==> src/rtl/control_fsm.sv <==
// control_fsm: multi-cycle CPU control unit decoding opcode and state into datapath controls
module control_fsm (
  input  logic        clk,
  input  logic        reset,
  input  logic [31:0] instr,
  input  logic        zero,
  output logic        en,
  output logic        PC_sel,
  output logic        RFsel_wr,
  output logic        RFsel_B,
  output logic        RFwr_en,
  output logic        ALUsel_B,
  output logic        MEMwr_en,
  output logic [3:0]  func,
  output logic [2:0]  state,
  output logic [31:0] instr_count
);
  typedef enum logic [2:0] {FETCH = 3'd0, DECODE = 3'd1, EXEC = 3'd2, MEM = 3'd3, WB = 3'd4} state_t;
  state_t cur, nxt;
  logic [5:0] op;
  logic is_r, is_andi, is_ori, is_imm, is_b, is_beq, is_bne, is_load, is_store, is_undef;
  logic in_instr, in_exec;
  logic unused_bits;
  assign state = cur;
  assign op = instr[31:26];
  assign unused_bits = ^instr[25:4];
  // opcode classification; li/lui/addi all use ADD with the immediate operand
  always_comb begin
    is_r     = op == 6'b100000;
    is_andi  = op == 6'b110010;
    is_ori   = op == 6'b110011;
    is_imm   = is_andi | is_ori | op == 6'b111000 | op == 6'b111001 | op == 6'b110000;
    is_b     = op == 6'b111111;
    is_beq   = op == 6'b010000;
    is_bne   = op == 6'b010001;
    is_load  = op == 6'b000011 | op == 6'b001111;
    is_store = op == 6'b000111 | op == 6'b011111;
    is_undef = ~(is_r | is_imm | is_b | is_beq | is_bne | is_load | is_store);
  end
  // state register; reset aborts any instruction in flight
  always_ff @(posedge clk or posedge reset)
    if (reset) cur <= FETCH;
    else cur <= nxt;
  // retired-instruction counter, bumps on every PC update
  always_ff @(posedge clk or posedge reset)
    if (reset) instr_count <= 32'd0;
    else if (en) instr_count <= instr_count + 32'd1;
  // next state plus the controls that act only on an instruction's final cycle
  always_comb begin
    nxt = FETCH;
    en = 1'b0;
    PC_sel = 1'b0;
    RFsel_wr = 1'b0;
    RFwr_en = 1'b0;
    MEMwr_en = 1'b0;
    case (cur)
      FETCH: nxt = DECODE;
      DECODE:
        if (is_b | is_undef) begin
          en = 1'b1;
          PC_sel = is_b;
        end else nxt = EXEC;
      EXEC:
        if (is_beq | is_bne) begin
          en = 1'b1;
          PC_sel = is_beq ? zero : ~zero;
        end else nxt = (is_load | is_store) ? MEM : WB;
      MEM:
        if (is_load) begin
          nxt = WB;
          RFsel_wr = 1'b1;
        end else if (is_store) begin
          MEMwr_en = 1'b1;
          en = 1'b1;
        end
      WB: begin
        RFwr_en = 1'b1;
        en = 1'b1;
        RFsel_wr = is_load;
      end
      default: nxt = FETCH;
    endcase
  end
  // operand and ALU selects held steady from their first use to the end of the instruction
  always_comb begin
    in_instr = cur inside {DECODE, EXEC, MEM, WB};
    in_exec  = cur inside {EXEC, MEM, WB};
    RFsel_B  = in_instr & (is_store | is_beq | is_bne);
    ALUsel_B = in_exec & (is_imm | is_load | is_store);
    func = !in_exec ? 4'b0000 : is_r ? instr[3:0] : is_andi ? 4'b0010 : is_ori ? 4'b0011 :
           (is_beq | is_bne) ? 4'b0001 : 4'b0000;
  end
endmodule

==> config.mk <==
export PLATFORM = asap7
export DESIGN_NAME = control_fsm
export DESIGN_NICKNAME = d
export VERILOG_FILES = /design/src/rtl/control_fsm.sv
export SDC_FILE = /design/constraint.sdc
export NUM_CORES = 1
export LEC_CHECK = 0
export BUFFER_PORTS_ARGS = -buffer_cell BUFx3_ASAP7_75t_R
export CORE_AREA = 1 1 10.5 9.8
export CORNER = BC
export CTS_CLUSTER_SIZE = 25
export DETAILED_ROUTE_END_ITERATION = 7
export DIE_AREA = 0 0 11.5 10.8
export PLACE_DENSITY = 0.77
export SLEW_MARGIN = 20
export SYNTH_ARGS = -nofsm -noshare
export SYNTH_HDL_FRONTEND = slang
export SYNTH_SLANG_ARGS = --single-unit
==> constraint.sdc <==
# times in ps, capacitances in fF
create_clock -name clk -period 260 [get_ports clk]
set_input_delay 13 -clock clk [delete_from_list [all_inputs] [get_ports clk]]
set_output_delay 13 -clock clk [all_outputs]
set_load 0.5 [all_outputs]
==> asap7_excerpts/config.mk <==
# Excerpt of asap7/config.mk
# The design's config.mk overrides what is set with ?=.
export DONT_USE_CELLS          = *x1p*_ASAP7* *xp*_ASAP7*
export DONT_USE_CELLS          += SDF* ICG*
export IO_PLACER_H             ?= M4
export IO_PLACER_V             ?= M5
export PLACE_DENSITY ?= 0.60
export MIN_ROUTING_LAYER       ?= M2
export MIN_CLK_ROUTING_LAYER   ?= M4
export MAX_ROUTING_LAYER       ?= M7
==> asap7_excerpts/tech.lef <==
# Excerpt of asap7/lef/asap7_tech_1x_201209.lef
LAYER M2
  TYPE ROUTING ;
  DIRECTION HORIZONTAL ;
  WIDTH 0.018 ;
  PITCH 0.045 0.036 ;
END M2
LAYER M3
  TYPE ROUTING ;
  DIRECTION VERTICAL ;
  PITCH 0.036 ;
  WIDTH 0.018 ;
END M3
LAYER M4
  TYPE ROUTING ;
  DIRECTION HORIZONTAL ;
  PITCH 0.048 ;
  WIDTH 0.024 ;
END M4
LAYER M5
  TYPE ROUTING ;
  DIRECTION VERTICAL ;
  PITCH 0.048 ;
  WIDTH 0.024 ;
END M5
LAYER M6
  TYPE ROUTING ;
  DIRECTION HORIZONTAL ;
  PITCH 0.064 ;
  WIDTH 0.032 ;
END M6
LAYER M7
  TYPE ROUTING ;
  DIRECTION VERTICAL ;
  PITCH 0.064 ;
  WIDTH 0.032 ;
  TYPE ROUTING ;
  DIRECTION VERTICAL ;
END M7
# Excerpt of asap7/lef/asap7sc7p5t_28_R_1x_220121a.lef
SITE asap7sc7p5t
  CLASS CORE ;
  SIZE 0.054 BY 0.270 ;
END asap7sc7p5t
==> asap7_excerpts/setRC.tcl <==
# Excerpt of asap7/setRC.tcl
# kohm/um and fF/um, for estimates until the routed wires are extracted.
set_layer_rc -layer M2 -resistance 4.62311E-02 -capacitance 1.84542E-01
set_layer_rc -layer M3 -resistance 3.63251E-02 -capacitance 1.53955E-01
set_layer_rc -layer M4 -resistance 2.03083E-02 -capacitance 1.89434E-01
set_layer_rc -layer M5 -resistance 1.93005E-02 -capacitance 1.71593E-01
set_layer_rc -layer M6 -resistance 1.18619E-02 -capacitance 1.76146E-01
set_layer_rc -layer M7 -resistance 1.25311E-02 -capacitance 1.47030E-01
set_wire_rc -signal -resistance 3.23151E-02 -capacitance 1.73323E-01
set_wire_rc -clock -resistance 5.13971E-02 -capacitance 1.44549E-01
==> asap7_excerpts/cells.lib <==
/* Parts of the Liberty data used for synthesis and timing (excerpt, values as in the source).
   Cells: for some kinds of gate, the type with the most instances after synthesis of the first run.
   Some cells of the worst setup path after synthesis of the first run are included. Delay tables
   are given for some arcs of that path. The other tables are samples, cut to their first index
   points. All files have the units and conditions of the first. Other cells, attributes and tables
   are omitted. */
/* asap7/lib/NLDM/asap7sc7p5t_INVBUF_RVT_FF_nldm_220122.lib.gz */
library (asap7sc7p5t_INVBUF_RVT_FF_nldm_211120) {
  delay_model : table_lookup;
  capacitive_load_unit (1,ff);
  leakage_power_unit : "1pW";
  time_unit : "1ps";
  voltage_unit : "1V";
  nom_temperature : 0;
  nom_voltage : 0.77;
  operating_conditions (PVT_0P77V_0C) {
    process : 1;
    temperature : 0;
    voltage : 0.77;
  }
  lu_table_template (delay_template_7x7_x1) {
    variable_1 : input_net_transition;
    variable_2 : total_output_net_capacitance;
  }
  cell (BUFx6f_ASAP7_75t_R) {
    area : 0.1458;
    pin (Y) {
      direction : output;
      function : "A";
      timing () {
        related_pin : "A";
        timing_sense : positive_unate;
        timing_type : combinational;
        cell_fall (delay_template_7x7_x1) {
          index_1 ("5, 10, 20, 40, 80, 160, 320");
          index_2 ("2.88, 5.76, 11.52, 23.04, 46.08, 92.16, 184.32");
          values ( \
            "11.6621, 13.293, 16.0337, 20.8956, 30.1405, 48.369, 84.7359", \
            "13.3651, 14.9841, 17.745, 22.5971, 31.841, 50.0699, 86.4332", \
            "16.4406, 18.0847, 20.795, 25.6444, 34.9128, 53.1437, 89.5148", \
            "20.8547, 22.59, 25.426, 30.38, 39.6808, 57.9089, 94.2168", \
            "27.0463, 28.9333, 31.9833, 37.1106, 46.4456, 64.7215, 101.006", \
            "35.7222, 37.8226, 41.1084, 46.4533, 55.8543, 74.0139, 110.301", \
            "48.2373, 50.5824, 54.2681, 60.1279, 69.7688, 87.9994, 124.265" \
          );
        }
      }
    }
    pin (A) {
      direction : input;
      capacitance : 1.33316;
      rise_capacitance : 1.33316;
      fall_capacitance : 1.32962;
    }
  }
  cell (INVx1_ASAP7_75t_R) {
    area : 0.04374;
    leakage_power () {
      value : 32.6162;
    }
    pin (Y) {
      direction : output;
      function : "!A";
    }
    pin (A) {
      direction : input;
      capacitance : 0.683716;
      rise_capacitance : 0.683678;
      fall_capacitance : 0.683716;
    }
  }
}
/* asap7/lib/NLDM/asap7sc7p5t_SIMPLE_RVT_FF_nldm_211120.lib.gz */
library (asap7sc7p5t_SIMPLE_RVT_FF_nldm_250407) {
  lu_table_template (delay_template_7x7) {
    variable_1 : input_net_transition;
    variable_2 : total_output_net_capacitance;
  }
  cell (OR3x1_ASAP7_75t_R) {
    area : 0.08748;
    cell_leakage_power : 72.8067;
    leakage_power () {
      value : 72.8067;
    }
    pin (Y) {
      direction : output;
      function : "(A) + (B) + (C)";
    }
    pin (A) {
      direction : input;
      capacitance : 0.653695;
      rise_capacitance : 0.653695;
      fall_capacitance : 0.652467;
    }
    pin (B) {
      direction : input;
      capacitance : 0.613187;
      rise_capacitance : 0.60146;
      fall_capacitance : 0.613187;
    }
    pin (C) {
      direction : input;
      capacitance : 0.646268;
      rise_capacitance : 0.633163;
      fall_capacitance : 0.646268;
    }
  }
  cell (XNOR2x1_ASAP7_75t_R) {
    area : 0.17496;
    pin (Y) {
      direction : output;
      function : "(A * B) + (!A * !B)";
      timing () {
        related_pin : "B";
        timing_sense : non_unate;
        timing_type : combinational;
        cell_rise (delay_template_7x7) {
          index_1 ("5, 10, 20, 40, 80, 160, 320");
          index_2 ("0.72, 1.44, 2.88, 5.76, 11.52, 23.04, 46.08");
          values ( \
            "7.48955, 9.42992, 13.1912, 20.5606, 35.1665, 64.327, 122.584", \
            "8.69749, 10.626, 14.3929, 21.7887, 36.4105, 65.5635, 123.844", \
            "10.4827, 12.7339, 16.782, 24.187, 38.8596, 68.0303, 126.346", \
            "13.1471, 15.8437, 20.5617, 28.8471, 43.7112, 72.9112, 131.223", \
            "17.0647, 20.4156, 26.1903, 36.0884, 52.9014, 82.6742, 141.003", \
            "23.2177, 27.3522, 34.4944, 46.808, 66.8938, 101.004, 160.736", \
            "32.6497, 38.0876, 47.2901, 62.5635, 87.5743, 128.546, 197.043" \
          );
        }
      }
    }
    pin (A) {
      direction : input;
      capacitance : 1.68122;
      rise_capacitance : 1.63658;
      fall_capacitance : 1.68122;
    }
    pin (B) {
      direction : input;
      capacitance : 1.69924;
      rise_capacitance : 1.68495;
      fall_capacitance : 1.69924;
    }
  }
  cell (XNOR2x2_ASAP7_75t_R) {
    area : 0.16038;
    cell_leakage_power : 154.365;
    leakage_power () {
      value : 154.365;
    }
    pin (Y) {
      direction : output;
      function : "(A * B) + (!A * !B)";
    }
    pin (A) {
      direction : input;
      capacitance : 1.08224;
      rise_capacitance : 1.07583;
      fall_capacitance : 1.08224;
    }
    pin (B) {
      direction : input;
      capacitance : 1.01434;
      rise_capacitance : 1.01434;
      fall_capacitance : 0.918217;
    }
  }
}
/* asap7/lib/NLDM/asap7sc7p5t_SEQ_RVT_FF_nldm_220123.lib */
library (asap7sc7p5t_SEQ_RVT_FF_nldm_220123) {
  power_lut_template (passive_power_template_7x1) {
    variable_1 : input_transition_time;
  }
  cell (DFFASRHQNx1_ASAP7_75t_R) {
    area : 0.37908;
    leakage_power () {
      value : 190.671;
    }
    pin (QN) {
      direction : output;
      function : "IQN";
    }
    pin (CLK) {
      direction : input;
      capacitance : 0.503152;
      rise_capacitance : 0.503152;
      fall_capacitance : 0.502958;
      internal_power () {
        when : "(!D * !RESETN * !SETN * !QN)";
        rise_power (passive_power_template_7x1) {
          index_1 ("5, 10, 20");
          values ( \
            "0.3345, 0.32966, 0.324972" \
          );
        }
      }
    }
    pin (D) {
      direction : input;
      capacitance : 0.623429;
      rise_capacitance : 0.623429;
      fall_capacitance : 0.620511;
    }
    pin (RESETN) {
      direction : input;
      capacitance : 0.802909;
      rise_capacitance : 0.802909;
      fall_capacitance : 0.800303;
    }
    pin (SETN) {
      direction : input;
      capacitance : 1.16446;
      rise_capacitance : 1.16211;
      fall_capacitance : 1.16446;
    }
    ff (IQN,IQNN) {
      clear : "!SETN";
      clocked_on : "CLK";
      next_state : "!D";
      preset : "!RESETN";
    }
  }
}
# == Use of the excerpt's cells after synthesis of the first run ==
# synth_cells_by_type
cell,n,total_area_um2
INVx1,45,1.968
DFFASRHQNx1,35,13.268
XNOR2x2,25,4.010
OR3x1,13,1.137
XNOR2x1,1,0.175
BUFx6f,1,0.146
types not in the excerpt (24),104,10.658
total,224,31.362

# == Slew, load and delay along the worst setup path after synthesis of the first run ==
# No wires, ideal clock.
# synth_launch
path_type,register to register
launch_clock_arrival_ps,0.0
# synth_arcs
cell,pins,edge_in_out,input_slew_ps,output_load_fF,arc_delay_ps
DFFASRHQNx1,CLK -> QN,rise -> fall,0.0,2.52,43.7
OR4x2,B -> Y,fall -> fall,24.9,4.19,39.7
OR4x2,C -> Y,fall -> fall,19.4,5.32,41.4
OR4x1,B -> Y,fall -> fall,22.2,1.33,29.7
BUFx6f,A -> Y,fall -> fall,13.2,6.50,16.3
OR3x2,A -> Y,fall -> fall,9.0,3.94,28.4
OR5x1,D -> Y,fall -> fall,16.5,1.73,37.2
OR3x1,C -> Y,fall -> fall,16.8,2.25,26.8
XNOR2x1,B -> Y,fall -> rise,16.2,0.62,9.5
# synth_path_end
arrival_time_ps,272.6
required_ps,244.8
path_slack_ps,-27.8

==> results.md, run 1 <==
- Period minus WS final: ~250 ps
- Synth Instances: 224
- Initial DRC Count: 87
- Top post-synthesis cells by count: INVx1, DFFASRHQNx1, XNOR2x2
- Worst slew pin tran: ~75 ps
- FP Rows: 32
- Max cap viols: 0
- Status: finished, final reports clean
- Top cells by area, synth: DFFASRHQNx1, XNOR2x2, INVx1, OR3x1, OR4x2
- Crit end category: flip-flop
- WL/cell: between 1.5 and 2 µm
- Crit path DAT: approximately 280 ps
- GRT overflow: 0
- Distinct cells, synth: 30
- WL M2: around 220 µm
- M3 WL: 301 µm
- Final WL: slightly above 600 µm
- Via density: around 6
- Pwr Density: 20900 nW/µm²
- DR DRC count: 0
- Fin crit share: 0.974
- Final setup viols: 0
- Max Root-Sink Buffers: 2
- Sequential share of power: 0.346
- Syn avg cell area: ~0.14 µm²
- Leading area contributor after synthesis: DFFASRHQNx1
- Top-Level Pins: 81
- Die Wd: 11.5 µm
- FF/Latch Area: 13.3 µm²
- Worst setup SP type: flip-flop
- Count leader, synth: INVx1
- HP Class: input pin to async pin
- Switching Fraction: 0.351
- DR vias: around 2400
- Initial Utilization: 0.384
- Max-slew violations: 0
- Int Pwr: 0.000556 W
- Final net count: 364
- Sequential-to-total area share from yosys stat: 0.423
- Area of the multi-input gates: approximately 15 µm²
- H-tree levels: 2
- First-pass GRT wire length: 991 µm
- Slew headroom: 0.765
- Comb pwr share: 0.502
- Root buf cell: BUFx2
- M4 WL: between 40 and 50 µm
- Synth Register Bits: 35
- Top_reg_cell synth: DFFASRHQNx1
- Number of fill cells in the layout: roughly 450
- Ys Warns: 1
- CTS resizes: 0
- Net Switching: slightly above 0.0003 W
- Ys async rst share: 1.00
- P&R area growth vs syn: 31.2%
- Largest net degree at the start of global routing: 36
- Die ar.: around 120 µm²
- Antenna Cells: 0
- Share of the synthesized area in the top cell type: 0.423
- Post-DP Area: 40.3 µm²
- Leak pwr: between 20 and 30 nW
- Die Y: 10.8 µm
- Achievable Freq: 3950 MHz
- Routability cong.: 0.544
- Number of global-route vias before repair: between 2000 and 2500
- CTS clk-pin slew, worst paths: 23 ps
- Crit path launch: instr_count[1]
- Max VDD drop: 0.00533 V
- Final clock skew: 3.20 ps
- Final Hold Viols: 0
- RSZ-0062 raised after global routing: no
- Design area: 41.1 µm²
- CP Max Fanout: 5
- Clock power frac: 0.152
- Setup CP Type: flip-flop to flip-flop
- Post-Synthesis Cell Area: ~31 µm²
- Drt first pass iters: 2
- Fin util: 0.504
- Worst R2R Start: instr_count[1]
- All-Layer GR Usage: 0.0609
- Clock sink total: 35
- Required time of the critical path: between 200 and 300 ps
- Num CTS Buffers: 5
- PortBufs: between 50 and 60
- Post-DP HPWL: about 480 µm
- Core box area: between 80 and 90 µm²
- Ratio of cells with drive above 1 in the final layout: 0.436
- CTS tree: built
- Antenna Violating Nets Remaining: 0
- Clock Latency Late Sink: ~37 ps
-- layer usage --
layer / track usage / vias to the layer above / share of wire
M1: - / 927 / -
M2: 0.126 / 1269 / 0.36
M3: 0.127 / 129 / 0.50
M4: 0.0181 / 49 / 0.076
M5: 0.0267 / 0 / 0.069
M6: 0 / 0 / 0
M7: 0 / - / 0
-- repair_timing --
| item | in CTS | in global routing |
|---|---|---|
| hold endpoints to repair | 20 | 0 |
| hold buffers | 1 | 0 |
| setup buffers | 0 | 0 |
-- power groups by stage --
stage                     logic (W)  registers [W]  clock network, W
after floorplan            0.000283       0.000305                 0
after global placement     0.000429       0.000302                 0
after detailed placement   0.000433       0.000304                 0
after CTS                  0.000435       0.000297          0.000134
after global routing       0.000452       0.000301          0.000138
final                      0.000431       0.000297          0.000130
-- cells by family after synthesis --
kind of cell / count (synthesis) / share of synthesized area
compound gates: 30 / 0.106
xor+xnor: 28 / 0.144
buf+inv: 55 / 0.0888
flops: 35 / 0.423
other cells: 1 / 0.00139
simple gates: 75 / 0.238
-- worst max-delay path: stages, from the launching register on --
cell and delay [ps]:
DFFASRHQNx1 46, OR4x2 34, OR4x2 33, OR4x1 28, OR3x2 29, BUFx3 16
OR5x1 33, XNOR2x2 21
-- stage by stage --
stage          cells  setup WS (ps)  power (W)  hold slack, ps  TNS (ps)
3_5_place_dp     385           10.4   0.000737            41.3         0
6_report         394           6.63   0.000858            10.8         0
5_1_grt          394           2.24   0.000891            10.7         0
2_1_floorplan    258          -22.7   0.000588            34.1     -78.1
3_3_place_gp     385           10.7   0.000731            41.2         0
4_1_cts          394           6.53   0.000865            10.6         0
-- flip-flops by register name, indices dropped and copies added, names as in the netlist --
name and flops:
state 3, instr_count 32
-- area by class of cell --
class | instances | area share
Tap cell | 64 | 0.0454
Tie cell | 35 | 0.0372
Sequential cell | 35 | 0.322
Multi-Input combinational cell | 133 | 0.371
Inverter | 45 | 0.0478
Clock buffer | 8 | 0.0191
Timing Repair Buffer | 74 | 0.157
-- path summary, 6_finish.rpt --
check                                  end  slack, ps  cells after the start
min in group clk                  state[2]         22                      5
max                        instr_count[26]          7                      7
min                        instr_count[23]         11                      4
max in group asynchronous         state[0]        230                      4
min reg2reg                instr_count[31]         42                      2
max reg2reg                instr_count[26]          7                      7
-- cells in the final DEF (no fill, tap or decap), types with 2 or more instances in the layout --
cell type / count
NOR2x1: 5
AO32x1: 3
INVx1: 45
OR3x1: 13
OAI21x1: 8
AND3x1: 7
OR2x2: 3
BUFx8: 2
BUFx2: 7
AO21x1: 9
XOR2x2: 2
TIEHIx1: 35
AOI22x1: 2
OR4x2: 9
AND2x2: 11
OA21x2: 3
AND4x1: 3
OR3x4: 3
AND5x1: 3
BUFx3: 73
DFFASRHQNx1: 35
OA211x2: 3
OR3x2: 3
XNOR2x2: 25
OR4x1: 6
OR5x1: 8
Note: power is estimated with default switching activity, not from simulation.
==> run 2, diff against run 1 <==
--- a/config.mk
+++ b/config.mk
@@ -6,12 +6,13 @@
 export NUM_CORES = 1
 export LEC_CHECK = 0
 export BUFFER_PORTS_ARGS = -buffer_cell BUFx3_ASAP7_75t_R
-export CORE_AREA = 1 1 10.5 9.8
+export CORE_AREA = 1 1 11.6 10.7
 export CORNER = BC
+export CTS_BUF_LIST = BUFx2_ASAP7_75t_R BUFx4_ASAP7_75t_R BUFx8_ASAP7_75t_R
 export CTS_CLUSTER_SIZE = 25
 export DETAILED_ROUTE_END_ITERATION = 7
-export DIE_AREA = 0 0 11.5 10.8
-export PLACE_DENSITY = 0.77
+export DIE_AREA = 0 0 12.6 11.7
+export PLACE_DENSITY = 0.67
 export SLEW_MARGIN = 20
 export SYNTH_ARGS = -nofsm -noshare
 export SYNTH_HDL_FRONTEND = slang
==> run 2 against run 1 <==
Against the previous run: register-to-register slack barely moved; core utilization fell by 9.2 points; sequential cell count did not move; hold slack got worse by 3.0 ps; die area rose by 19%; final area fell by 0.32%; first-iteration DRC count fell by 68%; non-clock buffer count fell by 1.
==> results.md, run 2 (synthesis gave the netlist of run 1 again) <==
- Slew headroom: 0.654
- Final WL: ~630 µm
- Ratio of cells with drive above 1 in the final layout: 0.433
- Antenna Cells: 0
- Final net count: 363
- Clock Latency Late Sink: about 38 ps
- Commonest non-fill, non-tap cell in the layout: BUFx3
- Die ar.: approximately 150 µm²
- Number of global-route vias before repair: around 2300
- Setup CP Type: flip-flop to flip-flop
- Leak pwr: between 20 and 30 nW
- Clock sink total: 35
- Worst slew pin tran: about 110 ps
- Max cap viols: 0
- Max-slew violations: 0
- P&R area growth vs syn: 30.8%
- Via density: just under 6
- Pwr Density: 20200 nW/µm²
- RSZ-0062 raised after global routing: no
- WL/cell: roughly 1.6 µm
- Final Hold Viols: 0
- Drt first pass iters: 3
- FP Rows: 35
- Period minus WS final: between 200 and 300 ps
- CTS tree: built
- Final setup viols: 0
- DR vias: around 2400
- Routability cong.: 0.519
- Net Switching: just over 0.0003 W
- Achievable Freq: between 3000 and 4000 MHz
- Top-Level Pins: around 80
- Root buf cell: BUFx2
- First-pass GRT wire length: between 1000 and 1500 µm
- GRT overflow: 0
- CTS resizes: 0
- Final clock skew: approximately 4.6 ps
- DR DRC count: 0
- Die Y: approximately 12 µm
- Num CTS Buffers: 5
- Max reg flops: 32
- Clock power frac: 0.119
- Design area: 41.0 µm²
- Largest net degree at the start of global routing: 33
- CP Max Fanout: 5
- Switching Fraction: 0.365
- Status: finished, final reports clean
- H-tree levels: 2
- Max VDD drop: 0.00587 V
- Required time of the critical path: 286 ps
- Initial DRC Count: 28
- Fin crit share: 0.978
- HP Class: input pin to async pin
- Die Wd: approximately 13 µm
- All-Layer GR Usage: 0.0528
- Final Non-Filler Cells: around 400
- Total Power: ~0.00083 W
- Commonest cells after routing, fill and taps aside: BUFx3, INVx1, DFFASRHQNx1, TIEHIx1, XNOR2x2
- Post-DP HPWL: around 490 µm
- Sequential share of power: 0.358
- Post-Place Cells: 389
- Crit path DAT: about 280 ps
- CTS clk-pin slew, worst paths: approximately 24 ps
- PortBufs: just under 60
- Antenna Violating Nets Remaining: 0
- Worst setup SP type: flip-flop
- Crit end category: flip-flop
- Reg with most FFs: instr_count
- Int Pwr: between 0.0005 and 0.0006 W
- Post-DP Area: 40.3 µm²
- Number of fill cells in the layout: between 500 and 600
- Core box area: 99.5 µm²
- Initial Utilization: 0.315
- Max Root-Sink Buffers: 2
- Comb pwr share: 0.523
-- run 2: cell count changes in the layout (fill, tap and decap cells not counted), sizes merged --
cell,previous run,this run
BUF,82,79
INV,45,46
-- run 2: layer usage --
layer | track usage | up-vias | wire, µm
M3 | 0.113 | 117 | 318
M6 | 0 | 0 | 0
M7 | 0 | - | 0
M5 | 0.0251 | 0 | 41
M4 | 0.0143 | 51 | 39
M2 | 0.106 | 1260 | 226
M1 | - | 924 | -
-- run 2: critical path, cell delays in order (launching register included) --
cell	delay, ps
DFFASRHQNx1	46
OR4x2	34
OR4x2	33
OR4x1	29
OR3x2	29
BUFx3	16
OR5x1	33
XNOR2x2	22
-- run 2: final timing paths --
kind	start	depth (start not counted)	slack (ps)	endpoint
min in group clk	instr[27]	5	21	state[2]
worst min register to register	instr_count[31]	2	42	instr_count[31]
worst max-delay path	instr_count[3]	7	6	instr_count[26]
worst min-delay path	reset	3	8	instr_count[21]
max in group asynchronous	reset	4	189	instr_count[0]
worst max register to register	instr_count[3]	7	6	instr_count[26]
-- run 2: repair_timing --
item                       CTS  global route
setup buffers                0             1
hold endpoints to repair    17             0
setup endpoints to repair    0             2
hold buffers                 1             0
-- run 2: per-stage QoR --
| step | hold slack (ps) | setup WS [ps] | util | TNS, ps |
|---|---|---|---|---|
| floorplan | 34.1 | -22.7 | - | -78.1 |
| global placement | 40.1 | 9.49 | 0.405 | 0 |
| detailed placement | 41.0 | 8.17 | 0.405 | 0 |
| CTS | 8.56 | 4.72 | 0.411 | 0 |
| global route | 8.78 | 0.273 | 0.412 | 0 |
| finish | 7.78 | 5.81 | 0.412 | 0 |
-- run 2: area by class of cell --
class                           instances  area, µm²  area share
Tap cell                               70       2.04      0.0498
Tie cell                               35       1.53      0.0373
Sequential cell                        35       13.3       0.323
Clock buffer                            6      0.437      0.0107
Inverter                               45       1.97      0.0480
Timing Repair Buffer                   73       6.43       0.157
Multi-Input combinational cell        133       15.3       0.372
Clock inverter                          1     0.0729     0.00178
-- run 2: power by group through the flow --
stage	clock network [W]	logic (W)	registers, W
after floorplan	0	0.000283	0.000305
after global placement	0	0.000430	0.000302
after detailed placement	0	0.000433	0.000304
after CTS	0.000101	0.000435	0.000297
after global routing	0.000106	0.000458	0.000301
final	0.0000988	0.000434	0.000297
